`config.mk`:
```
export PLATFORM = ihp-sg13g2
export DESIGN_NAME = matmul_tile_sequencer_flat
export DESIGN_NICKNAME = d
export VERILOG_FILES = /design/src/rtl/matmul_tile_sequencer_if.sv /design/src/rtl/matmul_tile_sequencer.sv /design/src/flat_wrapper.sv
export SDC_FILE = /design/constraint.sdc
export NUM_CORES = 1
export LEC_CHECK = 0
export BUFFER_PORTS_ARGS = -buffer_cell sg13g2_buf_2
export CAP_MARGIN = 10
export CORE_AREA = 20 20 238 241
export CTS_BUF_LIST = sg13g2_buf_8
export DETAILED_ROUTE_END_ITERATION = 16
export DIE_AREA = 0 0 258 261
export PLACE_DENSITY = 0.76
export SLEW_MARGIN = 30
export SYNTH_ARGS = -nofsm -noshare
export SYNTH_HDL_FRONTEND = slang
export SYNTH_SLANG_ARGS = --single-unit
export TNS_END_PERCENT = 20
```
`constraint.sdc`:
```
create_clock -name clk -period 2 [get_ports clk]
set_input_delay 0.4 -clock clk [delete_from_list [all_inputs] [get_ports clk]]
set_output_delay 0.4 -clock clk [all_outputs]
set_load 0.005 [all_outputs]
```
`src/rtl/matmul_tile_sequencer_if.sv`:
```
// Operand-fetch, kernel and result-tile signal bundle for the matmul tile sequencer.
// The sequencer takes the master side; buffers, kernel and result writer take the slave side.
interface matmul_tile_sequencer_if #(
  parameter int M  = 2,
  parameter int N  = 2,
  parameter int K  = 2,
  parameter int P  = 8,
  parameter int CW = 8
);
  logic                      op_req;
  logic [CW-1:0]             op_m_idx;
  logic [CW-1:0]             op_n_idx;
  logic [CW-1:0]             op_k_idx;
  logic                      op_valid;
  logic [M*K-1:0][P-1:0]     op_a;
  logic [K*N-1:0][P-1:0]     op_b;
  logic [M*K-1:0][P-1:0]     kern_a;
  logic [K*N-1:0][P-1:0]     kern_b;
  logic [M*N-1:0][4*P-1:0]   kern_c;
  logic [M*N-1:0][4*P-1:0]   kern_d;
  logic                      res_valid;
  logic                      res_ready;
  logic [M*N-1:0][4*P-1:0]   res_data;
  logic [CW-1:0]             res_m_idx;
  logic [CW-1:0]             res_n_idx;

  modport master (
    output op_req, op_m_idx, op_n_idx, op_k_idx,
    input  op_valid, op_a, op_b,
    output kern_a, kern_b, kern_c,
    input  kern_d,
    output res_valid, res_data, res_m_idx, res_n_idx,
    input  res_ready
  );

  modport slave (
    input  op_req, op_m_idx, op_n_idx, op_k_idx,
    output op_valid, op_a, op_b,
    input  kern_a, kern_b, kern_c,
    output kern_d,
    input  res_valid, res_data, res_m_idx, res_n_idx,
    output res_ready
  );
endinterface

```
`src/rtl/matmul_tile_sequencer.sv`:
```
// Walks an MT x NT x KT tile job (mt, nt, kt innermost), feeding an external D = A*B + C
// kernel and folding D back into C until each output tile is complete.
module matmul_tile_sequencer #(
  parameter int M  = 2,
  parameter int N  = 2,
  parameter int K  = 2,
  parameter int P  = 8,
  parameter int CW = 8
) (
  input  logic          clk,
  input  logic          rst,
  input  logic          start,
  input  logic [CW-1:0] cfg_mt,
  input  logic [CW-1:0] cfg_nt,
  input  logic [CW-1:0] cfg_kt,
  output logic          busy,
  output logic          done,
  matmul_tile_sequencer_if.master bus
);
  typedef enum logic [2:0] {S_IDLE, S_FETCH, S_ACC, S_OUT, S_DONE} state_t;

  state_t                  r_state, w_next;
  logic [CW-1:0]           r_mt_cnt, r_nt_cnt, r_kt_cnt;
  logic [CW-1:0]           r_mt, r_nt, r_kt;
  logic [M*K-1:0][P-1:0]   r_a;
  logic [K*N-1:0][P-1:0]   r_b;
  logic [M*N-1:0][4*P-1:0] r_acc;
  logic                    w_cfg_zero, w_kt_last, w_nt_last, w_mt_last;

  assign w_cfg_zero = (cfg_mt == '0) || (cfg_nt == '0) || (cfg_kt == '0);
  assign w_kt_last  = (r_kt == r_kt_cnt - CW'(1));
  assign w_nt_last  = (r_nt == r_nt_cnt - CW'(1));
  assign w_mt_last  = (r_mt == r_mt_cnt - CW'(1));

  always_ff @(posedge clk) begin
    if (rst) r_state <= S_IDLE;
    else     r_state <= w_next;
  end

  always_comb begin
    w_next = r_state;
    case (r_state)
      S_IDLE:  if (start) w_next = w_cfg_zero ? S_DONE : S_FETCH;
      S_FETCH: if (bus.op_valid) w_next = S_ACC;
      S_ACC:   w_next = w_kt_last ? S_OUT : S_FETCH;
      S_OUT:   if (bus.res_ready) w_next = (w_nt_last && w_mt_last) ? S_DONE : S_FETCH;
      S_DONE:  w_next = S_IDLE;
      default: w_next = S_IDLE;
    endcase
  end

  always_comb begin
    bus.op_req    = (r_state == S_FETCH);
    bus.res_valid = (r_state == S_OUT);
    done          = (r_state == S_DONE);
    busy          = (r_state != S_IDLE);
  end

  // Counters and the accumulator only move on the transitions that own them, so
  // indices and result data stay frozen while a handshake is pending.
  always_ff @(posedge clk) begin
    if (rst) begin
      r_mt_cnt <= '0;
      r_nt_cnt <= '0;
      r_kt_cnt <= '0;
      r_mt     <= '0;
      r_nt     <= '0;
      r_kt     <= '0;
      r_a      <= '0;
      r_b      <= '0;
      r_acc    <= '0;
    end else begin
      case (r_state)
        S_IDLE: if (start) begin
          r_mt_cnt <= cfg_mt;
          r_nt_cnt <= cfg_nt;
          r_kt_cnt <= cfg_kt;
          r_mt     <= '0;
          r_nt     <= '0;
          r_kt     <= '0;
          r_acc    <= '0;
        end
        S_FETCH: if (bus.op_valid) begin
          r_a <= bus.op_a;
          r_b <= bus.op_b;
        end
        S_ACC: begin
          r_acc <= bus.kern_d;
          if (!w_kt_last) r_kt <= r_kt + CW'(1);
        end
        S_OUT: if (bus.res_ready) begin
          r_acc <= '0;
          r_kt  <= '0;
          if (!w_nt_last) begin
            r_nt <= r_nt + CW'(1);
          end else if (!w_mt_last) begin
            r_nt <= '0;
            r_mt <= r_mt + CW'(1);
          end
        end
        default: ;
      endcase
    end
  end

  assign bus.op_m_idx  = r_mt;
  assign bus.op_n_idx  = r_nt;
  assign bus.op_k_idx  = r_kt;
  assign bus.kern_a    = r_a;
  assign bus.kern_b    = r_b;
  assign bus.kern_c    = r_acc;
  assign bus.res_data  = r_acc;
  assign bus.res_m_idx = r_mt;
  assign bus.res_n_idx = r_nt;
endmodule

```
`src/flat_wrapper.sv`:
```
// flat-port wrapper written by rule: the top's interface ports become plain ports
module matmul_tile_sequencer_flat 
#(
  parameter int M  = 2,
  parameter int N  = 2,
  parameter int K  = 2,
  parameter int P  = 8,
  parameter int CW = 8
)
  (clk, rst, start, cfg_mt, cfg_nt, cfg_kt, busy, done, bus_op_req, bus_op_m_idx, bus_op_n_idx, bus_op_k_idx, bus_op_valid, bus_op_a, bus_op_b, bus_kern_a, bus_kern_b, bus_kern_c, bus_kern_d, bus_res_valid, bus_res_data, bus_res_m_idx, bus_res_n_idx, bus_res_ready);
  matmul_tile_sequencer_if #(.M(M), .N(N), .K(K), .P(P), .CW(CW)) bus_i ();
  input  logic clk;
  input  logic rst;
  input  logic start;
  input  logic [CW-1:0] cfg_mt;
  input  logic [CW-1:0] cfg_nt;
  input  logic [CW-1:0] cfg_kt;
  output logic busy;
  output logic done;
  output wire logic [$bits(bus_i.op_req)-1:0] bus_op_req;
  output wire logic [$bits(bus_i.op_m_idx)-1:0] bus_op_m_idx;
  output wire logic [$bits(bus_i.op_n_idx)-1:0] bus_op_n_idx;
  output wire logic [$bits(bus_i.op_k_idx)-1:0] bus_op_k_idx;
  input wire logic [$bits(bus_i.op_valid)-1:0] bus_op_valid;
  input wire logic [$bits(bus_i.op_a)-1:0] bus_op_a;
  input wire logic [$bits(bus_i.op_b)-1:0] bus_op_b;
  output wire logic [$bits(bus_i.kern_a)-1:0] bus_kern_a;
  output wire logic [$bits(bus_i.kern_b)-1:0] bus_kern_b;
  output wire logic [$bits(bus_i.kern_c)-1:0] bus_kern_c;
  input wire logic [$bits(bus_i.kern_d)-1:0] bus_kern_d;
  output wire logic [$bits(bus_i.res_valid)-1:0] bus_res_valid;
  output wire logic [$bits(bus_i.res_data)-1:0] bus_res_data;
  output wire logic [$bits(bus_i.res_m_idx)-1:0] bus_res_m_idx;
  output wire logic [$bits(bus_i.res_n_idx)-1:0] bus_res_n_idx;
  input wire logic [$bits(bus_i.res_ready)-1:0] bus_res_ready;
  assign bus_op_req = bus_i.op_req;
  assign bus_op_m_idx = bus_i.op_m_idx;
  assign bus_op_n_idx = bus_i.op_n_idx;
  assign bus_op_k_idx = bus_i.op_k_idx;
  assign bus_i.op_valid = bus_op_valid;
  assign bus_i.op_a = bus_op_a;
  assign bus_i.op_b = bus_op_b;
  assign bus_kern_a = bus_i.kern_a;
  assign bus_kern_b = bus_i.kern_b;
  assign bus_kern_c = bus_i.kern_c;
  assign bus_i.kern_d = bus_kern_d;
  assign bus_res_valid = bus_i.res_valid;
  assign bus_res_data = bus_i.res_data;
  assign bus_res_m_idx = bus_i.res_m_idx;
  assign bus_res_n_idx = bus_i.res_n_idx;
  assign bus_i.res_ready = bus_res_ready;
  matmul_tile_sequencer #(.M(M), .N(N), .K(K), .P(P), .CW(CW)) u_core (.clk(clk), .rst(rst), .start(start), .cfg_mt(cfg_mt), .cfg_nt(cfg_nt), .cfg_kt(cfg_kt), .busy(busy), .done(done), .bus(bus_i));
endmodule
```
# Word level (Yosys, flattened, before mapping)
# Index checks and enable logic that the tools add are counted.
[word_totals]
register_bits = 243
latchBits = 0
ramBits = 0
romBits = 0
in_bits = 221
output_inout_bits = 364
word_cells = 78
n_memories = 0
[classes]
addsub = 6
mul = 0
div = 0
magnitude_cmp = 0
eq_ne = 14
shift = 0
muxes = 22
n_bitwise = 0
reduce_logical = 17
[ops]
columns = ["op", "count"]
rows = [
  ["$pmux 128 s3", 1],
  ["$mux 128", 2],
  ["$mux 8", 9],
  ["$pmux 8 s2", 2],
  ["$add 8x1->8 const B", 3],
  ["$eq 8x8->1", 3],
  ["$logic_not 8->1", 3],
  ["$pmux 8 s3", 1],
  ["$sub 8x1->8 const B", 3],
  ["$mux 3", 5],
  ["$pmux 3 s4", 1],
  ["$reduce_and 4->1", 2],
  ["$eq 3x2->1 const B", 2],
  ["$ne 2x1->1 const B", 3],
  ["$ne 2x2->1 const B", 3],
  ["$reduce_and 3->1", 2],
  ["$reduce_bool 3->1", 2],
  ["$reduce_and 5->1", 1],
  ["$reduce_and 2->1", 2],
  ["$eq 3x1->1 const B", 1],
  ["$eq 3x3->1 const B", 1],
  ["$logic_not 3->1", 1],
  ["$ne 3x3->1 const B", 1],
  ["$logic_or 1x1->1", 2],
  ["3 further kinds", 3],
]

# Logic depth before layout (Yosys ltp)
# Gate-level depths: netlist (run 1).
[logic_depth]
ltp_word = 6
mapped_depth = 10
mapped_depth_nobuf = 7

# Worst setup path after synthesis (run 1)
# No wires, ideal clock.
[synth_path]
path_kind = "reg-to-reg"
start = "register u_core.r_nt_cnt[0]"
end = "register u_core.r_mt[0] (netlist: u_core.bus.op_m_idx[0])"
setup_ns = 0.125
arrival_ns = 1.487
t_required_ns = 1.875
setup_slack_ns = 0.388
path_stages_with_launch = 10
path_buffers = 2
synth_period_minus_slack_ns = 1.612
path_cell_list = "dfrbpq_1 -> buf_16 -> or4_1 -> nor3_1 -> mux2_1 -> nor4_2 -> buf_8 -> nand2_2 -> or3_1 -> a21oi_2"
[synth_between]
elab_chain_len = 4
[synth_lines]
columns = ["item", "line", "rtl"]
rows = [
  ["from (decl)", "matmul_tile_sequencer.sv:23", "logic [CW-1:0] r_mt_cnt, r_nt_cnt, r_kt_cnt;"],
  ["from (signal assigned)", "matmul_tile_sequencer.sv:76", "r_nt_cnt <= cfg_nt;"],
  ["$sub 8x1->8", "matmul_tile_sequencer.sv:32", "assign w_nt_last = (r_nt == r_nt_cnt - CW'(1));"],
  ["$eq 8x8->1", "matmul_tile_sequencer.sv:32", ""],
  ["$ne 2x1->1 (no line)", "n/a", ""],
  ["$reduce_and 5->1 (no line)", "n/a", ""],
  ["to (signal assigned)", "matmul_tile_sequencer.sv:98", "r_mt <= r_mt + CW'(1);"],
  ["to (decl)", "matmul_tile_sequencer.sv:24", "logic [CW-1:0] r_mt, r_nt, r_kt;"],
]
# Every way passes these cells.
# A chain may end at the register's enable or synchronous reset.

# Worst setup path in the final report (run 1)
[layout_path]
start = "register u_core.r_nt_cnt[0]"
end = "register u_core.r_mt[1] (netlist: u_core.bus.op_m_idx[1])"
# Same word-level chain as after synthesis.

==> results.md, run 1 <==
* Post-Syn Instances at 1293
* Startpoint of the worst hold path: bus_op_b[21]
* Final period demand of the worst path at 1.86 ns
* Clock sink total at 243
* Max Slew Vio Count at 0
* Unrepaired setup endpoints after global routing: no
* Layout Skew at 0.0110 ns
* Maximum operating frequency at 0.536 GHz
* Root buffer cell: sg13g2_buf_8
* CTS hold repair buffers at 0
* FF+latch count, synth at 243
* Number of levels the H-tree was split into at 3
* Slowest-stage cell, CP: sg13g2_nor4_2
* Hold Path Cell Cnt at 3
* Total Wirelength at 59.4 mm
* Leading cell type in the layout, fill and taps excluded: sg13g2_buf_2
* Max VDD drop at 7640 µV
* Placeable Area at 0.0468 mm²
* Post-Place Cell Area at 0.0272 mm²
* Antenna diode count at 0
* Share of power burned in the clock network at 23.8%
* Number of max-fanout violations in the final report at 0
* Final setup fails at 0
* Initial antenna violation count at 0
* Final Hold Violating Endpoints at 0
* Sequential Power Share at 62.6%
* Clock insertion delay at the later pin of the skew report at 0.27 ns
* Cell Area, Synth at 0.0211 mm²
* Wire length per cell at 29.1 µm
* Detailed placement HPWL at 50.3 mm
* Switching Share at 19.8%
* Combinational share of power at 13.6%
* Net switching power figure at 2280 µW
* Top library cells by usage in the layout, fill and taps aside: sg13g2_buf_2 (598), sg13g2_dfrbpq_1 (243), sg13g2_tiehi (243), sg13g2_nand2_1 (214), sg13g2_nor2_1 (145)
* Global-route wire length before repair at 84.9 mm
* Post-CTS setup buffers at 0
* Vias in the first global route at 11200
* Sequential share of the synthesized area at 56.4%
* Internal at 9200 µW
* Max Cap Violations at 0
* Element type at the critical path start: flop
* WP data required at 2.13 ns
* Worst reg-to-reg setup slack at 0.14 ns
* Wire length the detailed router placed on Metal2 at 29.3 mm
* CTS clk-pin slew, worst paths at 0.03 ns
* Ys Warns at 1
* Via count at 11000
* Number of core rows at 57
* Final period utilization at 93.2%
* Status: complete, no violations
* Worst slew slack as a fraction of its limit at 86.0%
* Chain of cells forming the critical path: or4_1 > nor3_1 > mux2_1 > nor4_2 > buf_1 > nand2_2 > or4_1 > o21ai_1
* Total Negative Setup Slacks at 0 ns
* Fraction of layout cells with a size suffix above 1 at 32.1%
* Die span in y at 261 µm
* Final antenna-violating net count at 0
* Resized Gates After CTS at 0
* Avg Vias per Cell at 5.36
* R2R depth at 8
* Metal4 WL at 1.37 mm
* Die Outline Area at 0.0673 mm²
* Max Buffers Root-to-Sink at 3
* Sum of Metal3 wire segment lengths after detailed routing at 28.7 mm
* Most used DFF post-synth: sg13g2_dfrbpq_1
* Remaining Overflow, GRT at 0
* Count of unresolved DRC violations after routing at 0
* Layout overhead on the synthesized area at 33.6%
* Endpoint of the lowest-slack register-to-register path: u_core.bus.op_m_idx[1]
* Mean cell area of the mapped netlist at 16.3 µm²
* Number of distinct library cells after synthesis at 39
* NumNets Final at 2265
* Final design area excluding fillers at 0.0282 mm²
* Well Taps at 0
* Io pins at 585
* Detailed-routing iteration count for the pre-antenna-repair pass at 6
* Worst-margin pin slew at 0.352 ns
* Top fanout value on the critical path at 7
* RD Place Congestion at 0.603
* Cell occurring most often along the worst timing path: sg13g2_or4_1
* IO Port Bufs at 584
* PwrDens at 407 mW/mm²
* 1st-iter DRT viols at 582
* Largest net degree at the start of global routing at 9
* Worst hold path class: input port to flop
* TritonCTS clock tree: done
* Arrival @ worst endpoint at 1.99 ns
* Die outline width at 258 µm
* Maximum single-stage delay on the critical path at 0.33 ns
* Initial core utilization at 45.0%
* Overall fraction of global-route tracks in use at 11.0%
* Endpoint, Worst Hold: u_core.bus.kern_b[21]
* Standby leakage power at 1.31 µW
* Crit path capture type: flop
* Critical register-to-register path startpoint: u_core.r_nt_cnt[0]
* Clock buffers created by TritonCTS at 40
* Critical Setup Path Class: flop to flop
## routing by layer
metal	track usage (%)	part of all wire [%]	up-vias
Metal5	0	0.037	-
Metal4	0.0699	2.3	2
Metal3	18.6	48	223
Metal2	25.8	49	5024
Metal1	-	-	5714
## how the worst max path moves through the flow
stage                                   endpoint  depth (start not counted)                from  slack, ns
after floorplan           u_core.bus.op_m_idx[0]                          9  u_core.r_nt_cnt[0]       0.39
after global placement    u_core.bus.op_m_idx[1]                          8  u_core.r_nt_cnt[1]       0.27
after detailed placement  u_core.bus.op_m_idx[1]                          8  u_core.r_nt_cnt[0]       0.21
final                     u_core.bus.op_m_idx[1]                          8  u_core.r_nt_cnt[0]       0.14
after CTS                 u_core.bus.op_m_idx[1]                          8  u_core.r_nt_cnt[0]       0.19
after global routing      u_core.bus.op_m_idx[1]                          8  u_core.r_nt_cnt[0]       0.03
## critical path, delay by kind of cell, from the launching register on
family          cells  cell delay [ns]
compound gates      1             0.05
flops               1             0.24
buf+inv             1             0.21
simple gates        5             1.01
mux                 1             0.21
## cells in the mapped netlist, drive strengths merged (3+ instances only)
library cell / instances / area share (%)
or4: 6 / 0.42
buf: 239 / 8.8
nand4: 7 / 0.36
and2: 9 / 0.39
o21ai: 21 / 0.90
xnor2: 6 / 0.41
inv: 23 / 0.59
a22oi: 131 / 6.7
or3: 3 / 0.19
nor4: 21 / 1.3
a221oi: 8 / 0.55
nand3: 14 / 0.60
a21o: 11 / 0.66
nand2b: 12 / 0.52
nor3: 23 / 1.0
mux2: 11 / 0.95
a21oi: 109 / 4.8
nand2: 216 / 7.5
nor2: 146 / 5.0
dfrbpq: 243 / 56
nor2b: 12 / 0.52
or2: 5 / 0.22
xor2: 10 / 0.69
## kinds of logic after synthesis
kind of cell | share of synthesized area [%]
compound gates | 13.6
xor+xnor | 1.10
buf+inv | 9.47
flops | 56.4
mux | 0.946
other cells | 0.0344
simple gates | 18.4
## area by class of cell
class                           instances  area [µm²]
Tie cell                              243        1760
Fill cell                            2554       18700
Clock buffer                           41         967
Timing Repair Buffer                  707        6230
Sequential cell                       243       11900
Clock inverter                          1        10.9
Inverter                               23         125
Multi-Input combinational cell        786        7190
## sequential cells by signal (all words and copies together) (netlist names)
| name | flops |
|---|---|
| u_core.bus.kern_a | 32 |
| u_core.bus.op_k_idx | 8 |
| u_core.bus.op_m_idx | 8 |
| u_core.bus.kern_c | 128 |
| u_core.r_nt_cnt | 8 |
| u_core.bus.kern_b | 32 |
| u_core.r_kt_cnt | 8 |
| u_core.bus.op_n_idx | 8 |
| u_core.r_mt_cnt | 8 |
| u_core.r_state | 3 |
## metrics by stage
step	worst slack [ns]	power, µW	std cells	hold WS [ns]	utilization (%)
finish	0.135	11500	2044	0.299	60.2
global route	0.0286	11900	2044	0.265	60.2
CTS	0.191	11500	2044	0.268	60.2
detailed placement	0.207	8800	2002	0.292	58.1
global placement	0.271	8750	2002	0.286	58.1
floorplan	0.388	8060	1535	0.285	-
## power groups by stage
| stage | combinational, µW | clock (µW) | sequential [µW] |
|---|---|---|---|
| after global routing | 1730 | 2950 | 7200 |
| after global placement | 1510 | 0 | 7230 |
| after detailed placement | 1550 | 0 | 7250 |
| after floorplan | 880 | 0 | 7180 |
| final | 1560 | 2730 | 7180 |
| after CTS | 1560 | 2780 | 7180 |
Note: power is estimated with default switching activity, not from simulation.
==> run 2: changes to the inputs <==
--- a/config.mk
+++ b/config.mk
@@ -7,11 +7,10 @@
 export LEC_CHECK = 0
 export BUFFER_PORTS_ARGS = -buffer_cell sg13g2_buf_2
 export CAP_MARGIN = 10
-export CORE_AREA = 20 20 238 241
+export CORE_AREA = 20 20 271 274
 export CTS_BUF_LIST = sg13g2_buf_8
 export DETAILED_ROUTE_END_ITERATION = 16
-export DIE_AREA = 0 0 258 261
-export PLACE_DENSITY = 0.76
+export DIE_AREA = 0 0 291 294
 export SLEW_MARGIN = 30
 export SYNTH_ARGS = -nofsm -noshare
 export SYNTH_HDL_FRONTEND = slang
==> run 2 against run 1 <==
  * Sequential share of layout area fell by 0.23 points
  * Clock power barely moved
  * Wire length grew 2.0%
==> results.md, run 2 (synthesis gave the netlist of run 1 again) <==
* Status: complete, no violations
* Layout Skew at 0.00602 ns (-0.00494 ns)
* CTS clk-pin slew, worst paths at 0.03 ns (about the same)
* Buffer and inverter count on the worst path at 1 (unchanged)
* Unrepaired setup endpoints after global routing: no
* Critical register-to-register path startpoint: u_core.r_nt_cnt[0]
* Number of flip-flops under the largest register name at 128 (unchanged)
* IO Port Bufs at 584 (unchanged)
* Maximum single-stage delay on the critical path at 0.38 ns (+0.05 ns)
* Initial core utilization at 33.7% (-11 points)
* Resized Gates After CTS at 0 (unchanged)
* Root buffer cell: sg13g2_buf_8
* Io pins at 585 (unchanged)
* Post-CTS setup buffers at 0 (unchanged)
* Count of unresolved DRC violations after routing at 0 (unchanged)
* Startpoint of the worst hold path: bus_op_b[10]
* Top fanout value on the critical path at 7 (unchanged)
* Chain of cells forming the critical path: or4_1 > nor3_1 > mux2_1 > nor4_2 > buf_2 > nand2_2 > or3_1 > a21oi_2
* Final period demand of the worst path at 1.81 ns (-0.0506 ns)
* Crit path capture type: flop
* Max VDD drop at 8070 µV (+5.6%)
* Number of levels the H-tree was split into at 3 (unchanged)
* Total Negative Setup Slacks at 0 ns (unchanged)
* Worst hold path class: input port to flop
* Leading cell type in the layout, fill and taps excluded: sg13g2_buf_2
* Final period utilization at 90.7% (-2.5 points)
* Max Cap Violations at 0 (unchanged)
* Well Taps at 0 (unchanged)
* Critical Setup Path Class: flop to flop
* Total Wirelength at 60.6 mm (+2.0%)
* Largest net degree at the start of global routing at 9 (unchanged)
* Fraction of layout cells with a size suffix above 1 at 32.1% (about the same)
* RD Place Congestion at 0.675 (+12%)
* Layout overhead on the synthesized area at 34.4%
* Number of max-fanout violations in the final report at 0 (unchanged)
* Setup slack after layout at 0.186 ns (+0.0506 ns)
* Sequential cell area at 0.0119 mm² (unchanged)
* 1st-iter DRT viols at 562 (-3.4%)
* Via count at 11000 (+0.091%)
* Detailed-routing iteration count for the pre-antenna-repair pass at 4 (-2)
* PwrDens at 406 mW/mm² (-0.17%)
* Post-Place Cell Area at 0.0274 mm² (+0.57%)
* Multi-input gate area at 0.00719 mm² (unchanged)
* Worst-margin pin slew at 0.412 ns (+0.0603 ns)
* Overall fraction of global-route tracks in use at 8.81% (-2.2 points)
* Kind of cell with the highest combined delay on the critical path: simple AND/OR/NAND/NOR gates
* Clock sink total at 243 (unchanged)
* Remaining Overflow, GRT at 0 (unchanged)
* Number of core rows at 66 (+16%)
* Slowest-stage cell, CP: sg13g2_nor4_2
* Endpoint, Worst Hold: u_core.bus.kern_b[10]
* Placeable Area at 0.0625 mm² (+33%)
* Endpoint of the lowest-slack register-to-register path: u_core.bus.op_m_idx[0]
* Hold Path Cell Cnt at 3 (unchanged)
* Final design area excluding fillers at 0.0283 mm² (+0.55%)
* Maximum operating frequency at 0.551 GHz (+2.8%)
* Max Buffers Root-to-Sink at 3 (unchanged)
* Standby leakage power at 2.28 µW (+74%)
* Wire length per cell at 29.4 µm (+1.3%)
* TritonCTS clock tree: done
* Clock buffers created by TritonCTS at 40 (unchanged)
* Avg Vias per Cell at 5.33 (-0.59%)
* Die Outline Area at 0.0856 mm² (+27%)
* Antenna diode count at 0 (unchanged)
* Post-placement setup slack at 0.224 ns (+0.0171 ns)
* WP data required at 2.16 ns (+0.03 ns)
* Worst slew slack as a fraction of its limit at 83.6% (-2.4 points)
* R2R depth at 8 (unchanged)
* Max Slew Vio Count at 0 (unchanged)
* Detailed placement HPWL at 51.1 mm (+1.7%)
* CTS hold repair buffers at 0 (unchanged)
* Final setup fails at 0 (unchanged)
* Die outline width at 291 µm (+13%)
* Vias in the first global route at 11200 (+0.59%)
* Final antenna-violating net count at 0 (unchanged)
* Top library cells by usage in the layout, fill and taps aside: sg13g2_buf_2 (598), sg13g2_dfrbpq_1 (243), sg13g2_tiehi (243), sg13g2_nand2_1 (214), sg13g2_nor2_1 (145)
* Global-route wire length before repair at 85.9 mm (+1.2%)
* NumNets Final at 2279 (+0.62%)
* Filler instances at 3821 (+50%)
* Element type at the critical path start: flop
* Worst reg-to-reg setup slack at 0.19 ns (+0.05 ns)
* Final Hold Violating Endpoints at 0 (unchanged)
* Clock insertion delay at the later pin of the skew report at 0.27 ns (about the same)
* Initial antenna violation count at 0 (unchanged)
* Die span in y at 294 µm (+13%)
* Arrival @ worst endpoint at 1.97 ns (-0.02 ns)
[run 2: cell count changes in the layout (fill, tap and decap cells not counted)]
cell / delta
sg13g2_buf_4: +3
sg13g2_buf_1: +9
sg13g2_buf_8: +2
[run 2: layer usage]
metal | vias up | GRT usage [%] | routed length, µm
Metal5 | - | 0 | 1
Metal2 | 5040 | 20.3 | 29800
Metal4 | 2 | 0.0761 | 1150
Metal3 | 190 | 15.3 | 29600
Metal1 | 5741 | - | -
[run 2: per-stage QoR]
step                util [%]  power (µW)  hold slack (ns)  instances
finish                  45.3       11500            0.294       2058
detailed placement      43.8        8830            0.289       2016
floorplan                  -        8060            0.285       1535
global placement        43.8        8800            0.286       2016
CTS                     45.3       11600            0.259       2058
global route            45.3       12000            0.247       2058
[run 2: where the power goes]
part / switching (µW) / internal, µW / total [µW]
combinational: 893 / 691 / 1580
sequential: 175 / 7010 / 7180
clock: 1230 / 1520 / 2750
[run 2: layout make-up]
| type | instances | share of cell area, % |
|---|---|---|
| clock buffers | 41 | 3.41 |
| clock inverters | 1 | 0.0384 |
| inverters | 23 | 0.442 |
| multi-input cells | 786 | 25.4 |
| flip-flops and latches | 243 | 42.0 |
| tie cells | 243 | 6.22 |
| repair buffers | 721 | 22.5 |
[run 2: worst max path at each step]
stage                                   from                      to  slack [ns]  cells past startpoint
after detailed placement  u_core.r_nt_cnt[0]  u_core.bus.op_m_idx[0]        0.22                      8
after global placement    u_core.r_nt_cnt[1]  u_core.bus.op_m_idx[1]        0.24                      8
after floorplan           u_core.r_nt_cnt[0]  u_core.bus.op_m_idx[0]        0.39                      9
after global routing      u_core.r_nt_cnt[1]  u_core.bus.op_m_idx[1]        0.08                      8
final                     u_core.r_nt_cnt[0]  u_core.bus.op_m_idx[0]        0.19                      8
after CTS                 u_core.r_nt_cnt[0]  u_core.bus.op_m_idx[0]        0.21                      8
[run 2: worst register-to-register path, delay by kind of cell, from the launching register on]
| kind | cells | stage delay, ns |
|---|---|---|
| buf+inv | 1 | 0.20 |
| mux | 1 | 0.21 |
| simple gates | 5 | 0.99 |
| compound gates | 1 | 0.07 |
| flops | 1 | 0.23 |
==> run 3: changes to the inputs <==
==> constraint.sdc (replaced) <==
create_clock -name clk -period 2 [get_ports clk]
set_input_delay 0.5 -clock clk [delete_from_list [all_inputs] [get_ports clk]]
set_output_delay 0.5 -clock clk [all_outputs]
set_load 0.005 [all_outputs]
==> run 3 against run 2 <==
  * Core utilization hardly changed
  * Die area did not move
  * Worst hold slack barely moved
  * First-iteration DRC count fell by 6.8%
  * Global-route usage is essentially flat
  * Worst setup slack improved by 0.030 ns
  * Largest cell class unchanged
  * Highest routed layer is now Metal4
==> results.md, run 3 (synthesis gave the netlist of run 1 again) <==
* Top library cells by usage in the layout, fill and taps aside: sg13g2_buf_2 (592), sg13g2_dfrbpq_1 (243), sg13g2_tiehi (243), sg13g2_nand2_1 (214), sg13g2_nor2_1 (145)
* Io pins at 585 (unchanged)
* Final period utilization at 89.2% (-1.5 points)
* Wire length per cell at 29.4 µm (about the same)
* Clock insertion delay at the later pin of the skew report at 0.28 ns (about the same)
* Worst-case hold slack at 0.294 ns (+0.0000880 ns)
* Final antenna-violating net count at 0 (unchanged)
* PwrDens at 407 mW/mm² (+0.17%)
* Final period demand of the worst path at 1.78 ns (-0.0302 ns)
* TritonCTS clock tree: done
* Maximum operating frequency at 0.561 GHz (+1.7%)
* Detailed placement HPWL at 51.2 mm (+0.16%)
* Die outline width at 291 µm (unchanged)
* Vias in the first global route at 11300 (+0.51%)
* Worst-margin pin slew at 0.330 ns (-0.0822 ns)
* Total Negative Setup Slacks at 0 ns (unchanged)
* Critical Setup Path Class: flop to flop
* Initial core utilization at 33.7% (unchanged)
* Remaining Overflow, GRT at 0 (unchanged)
* Total power draw at 11500 µW (about the same)
* WP data required at 2.14 ns (-0.02 ns)
* Share of the core filled with cells in the final layout at 45.3% (about the same)
* Count of unresolved DRC violations after routing at 0 (unchanged)
* Root buffer cell: sg13g2_buf_8
* Element type at the critical path start: flop
* Clock sink total at 243 (unchanged)
* Well Taps at 0 (unchanged)
* Standby leakage power at 2.29 µW (+0.75%)
* Critical register-to-register path startpoint: u_core.r_nt_cnt[1]
* Antenna diode count at 0 (unchanged)
* Post-Place Cell Area at 0.0273 mm² (about the same)
* Placeable Area at 0.0625 mm² (unchanged)
* Layout overhead on the synthesized area at 34.3% (about the same)
* Largest net degree at the start of global routing at 9 (unchanged)
* Arrival @ worst endpoint at 1.93 ns (-0.04 ns)
* Die span in y at 294 µm (unchanged)
* RD Place Congestion at 0.677 (+0.25%)
* Die Outline Area at 0.0856 mm² (unchanged)
* Crit path capture type: flop
* Number of max-fanout violations in the final report at 0 (unchanged)
* R2R depth at 8 (unchanged)
* Resized Gates After CTS at 0 (unchanged)
* 1st-iter DRT viols at 524 (-6.8%)
* Avg Vias per Cell at 5.33 (about the same)
* Detailed-routing iteration count for the pre-antenna-repair pass at 5 (+1)
* Filler instances at 3731 (-2.4%)
* Via count at 11000 (+0.082%)
* IO Port Bufs at 584 (unchanged)
* Max Slew Vio Count at 0 (unchanged)
* Endpoint of the lowest-slack register-to-register path: u_core.bus.op_m_idx[1]
* Max Buffers Root-to-Sink at 3 (unchanged)
* Final Hold Violating Endpoints at 0 (unchanged)
* Worst hold path class: flop to flop
* Destination of the critical timing path: u_core.bus.op_m_idx[1]
* Global-route wire length before repair at 86.5 mm (+0.73%)
* Startpoint of the most critical setup path: u_core.r_nt_cnt[1]
* Leading cell type in the layout, fill and taps excluded: sg13g2_buf_2
* Final setup fails at 0 (unchanged)
* Overall fraction of global-route tracks in use at 8.81% (about the same)
* CTS clk-pin slew, worst paths at 0.03 ns (about the same)
* Worst slew slack as a fraction of its limit at 86.8% (+3.3 points)
* CTS hold repair buffers at 0 (unchanged)
* Number of levels the H-tree was split into at 3 (unchanged)
* Startpoint of the worst hold path: u_core.bus.kern_b[22]
* Worst reg-to-reg setup slack at 0.22 ns (+0.03 ns)
* NumNets Final at 2280 (+0.044%)
* Number of core rows at 66 (unchanged)
* Number of flip-flops under the largest register name at 128 (unchanged)
* Layout Skew at 0.0100 ns (+0.00398 ns)
* Top fanout value on the critical path at 7 (unchanged)
* Final design area excluding fillers at 0.0283 mm² (about the same)
* Total Wirelength at 60.6 mm (about the same)
* Post-CTS setup buffers at 0 (unchanged)
* Status: complete, no violations
* Max VDD drop at 11200 µV (+38%)
* Clock buffers created by TritonCTS at 40 (unchanged)
* Initial antenna violation count at 0 (unchanged)
* Max Cap Violations at 0 (unchanged)
* Unrepaired setup endpoints after global routing: no
* Fraction of layout cells with a size suffix above 1 at 31.7% (-0.42 points)
run 3: changes by cell type in the layout (fill, tap and decap cells not counted), sizes merged:
cell  change
inv       +1
buf       +1
run 3: worst min-delay path by stage:
stage	end	cells past startpoint
after global placement	u_core.bus.kern_b[20]	2
after CTS	u_core.bus.kern_b[13]	2
after detailed placement	u_core.bus.kern_b[13]	2
final	u_core.bus.kern_b[22]	2
after global routing	u_core.bus.kern_a[8]	2
after floorplan	u_core.bus.kern_a[0]	2
run 3: where the power goes:
group | internal [µW] | switching [µW]
logic | 685 | 893
registers | 7010 | 177
clock network | 1520 | 1250
run 3: worst max-delay path: stages (launching register included):
cell and delay, ns:
sg13g2_dfrbpq_1 0.24, sg13g2_or4_1 0.25, sg13g2_nor3_1 0.11, sg13g2_mux2_1 0.21
sg13g2_nor4_2 0.32, sg13g2_buf_1 0.22, sg13g2_nand2_2 0.10, sg13g2_or4_1 0.17
sg13g2_o21ai_1 0.04
run 3: stage by stage:
| step | cells | worst slack [ns] |
|---|---|---|
| finish | 2060 | 0.216 |
| global route | 2060 | 0.0743 |
| CTS | 2060 | 0.197 |
| detailed placement | 2017 | 0.208 |
| global placement | 2017 | 0.236 |
| floorplan | 1535 | 0.388 |
run 3: cell type report:
class                   instances  area (µm²)  share of cell area [%]
flip-flops and latches        243       11900                    42.0
multi-input cells             786        7190                    25.4
inverters                      23         125                   0.442
repair buffers                722        6360                    22.5
clock inverters                 2        16.3                  0.0577
clock buffers                  41         967                    3.41
tie cells                     243        1760                    6.23
run 3: routing by layer:
layer	GRT usage, %	wire length (µm)	up-vias
Metal5	0	0	-
Metal4	0.0761	1350	0
Metal3	15.3	29500	206
Metal2	20.4	29700	5030
Metal1	-	-	5746
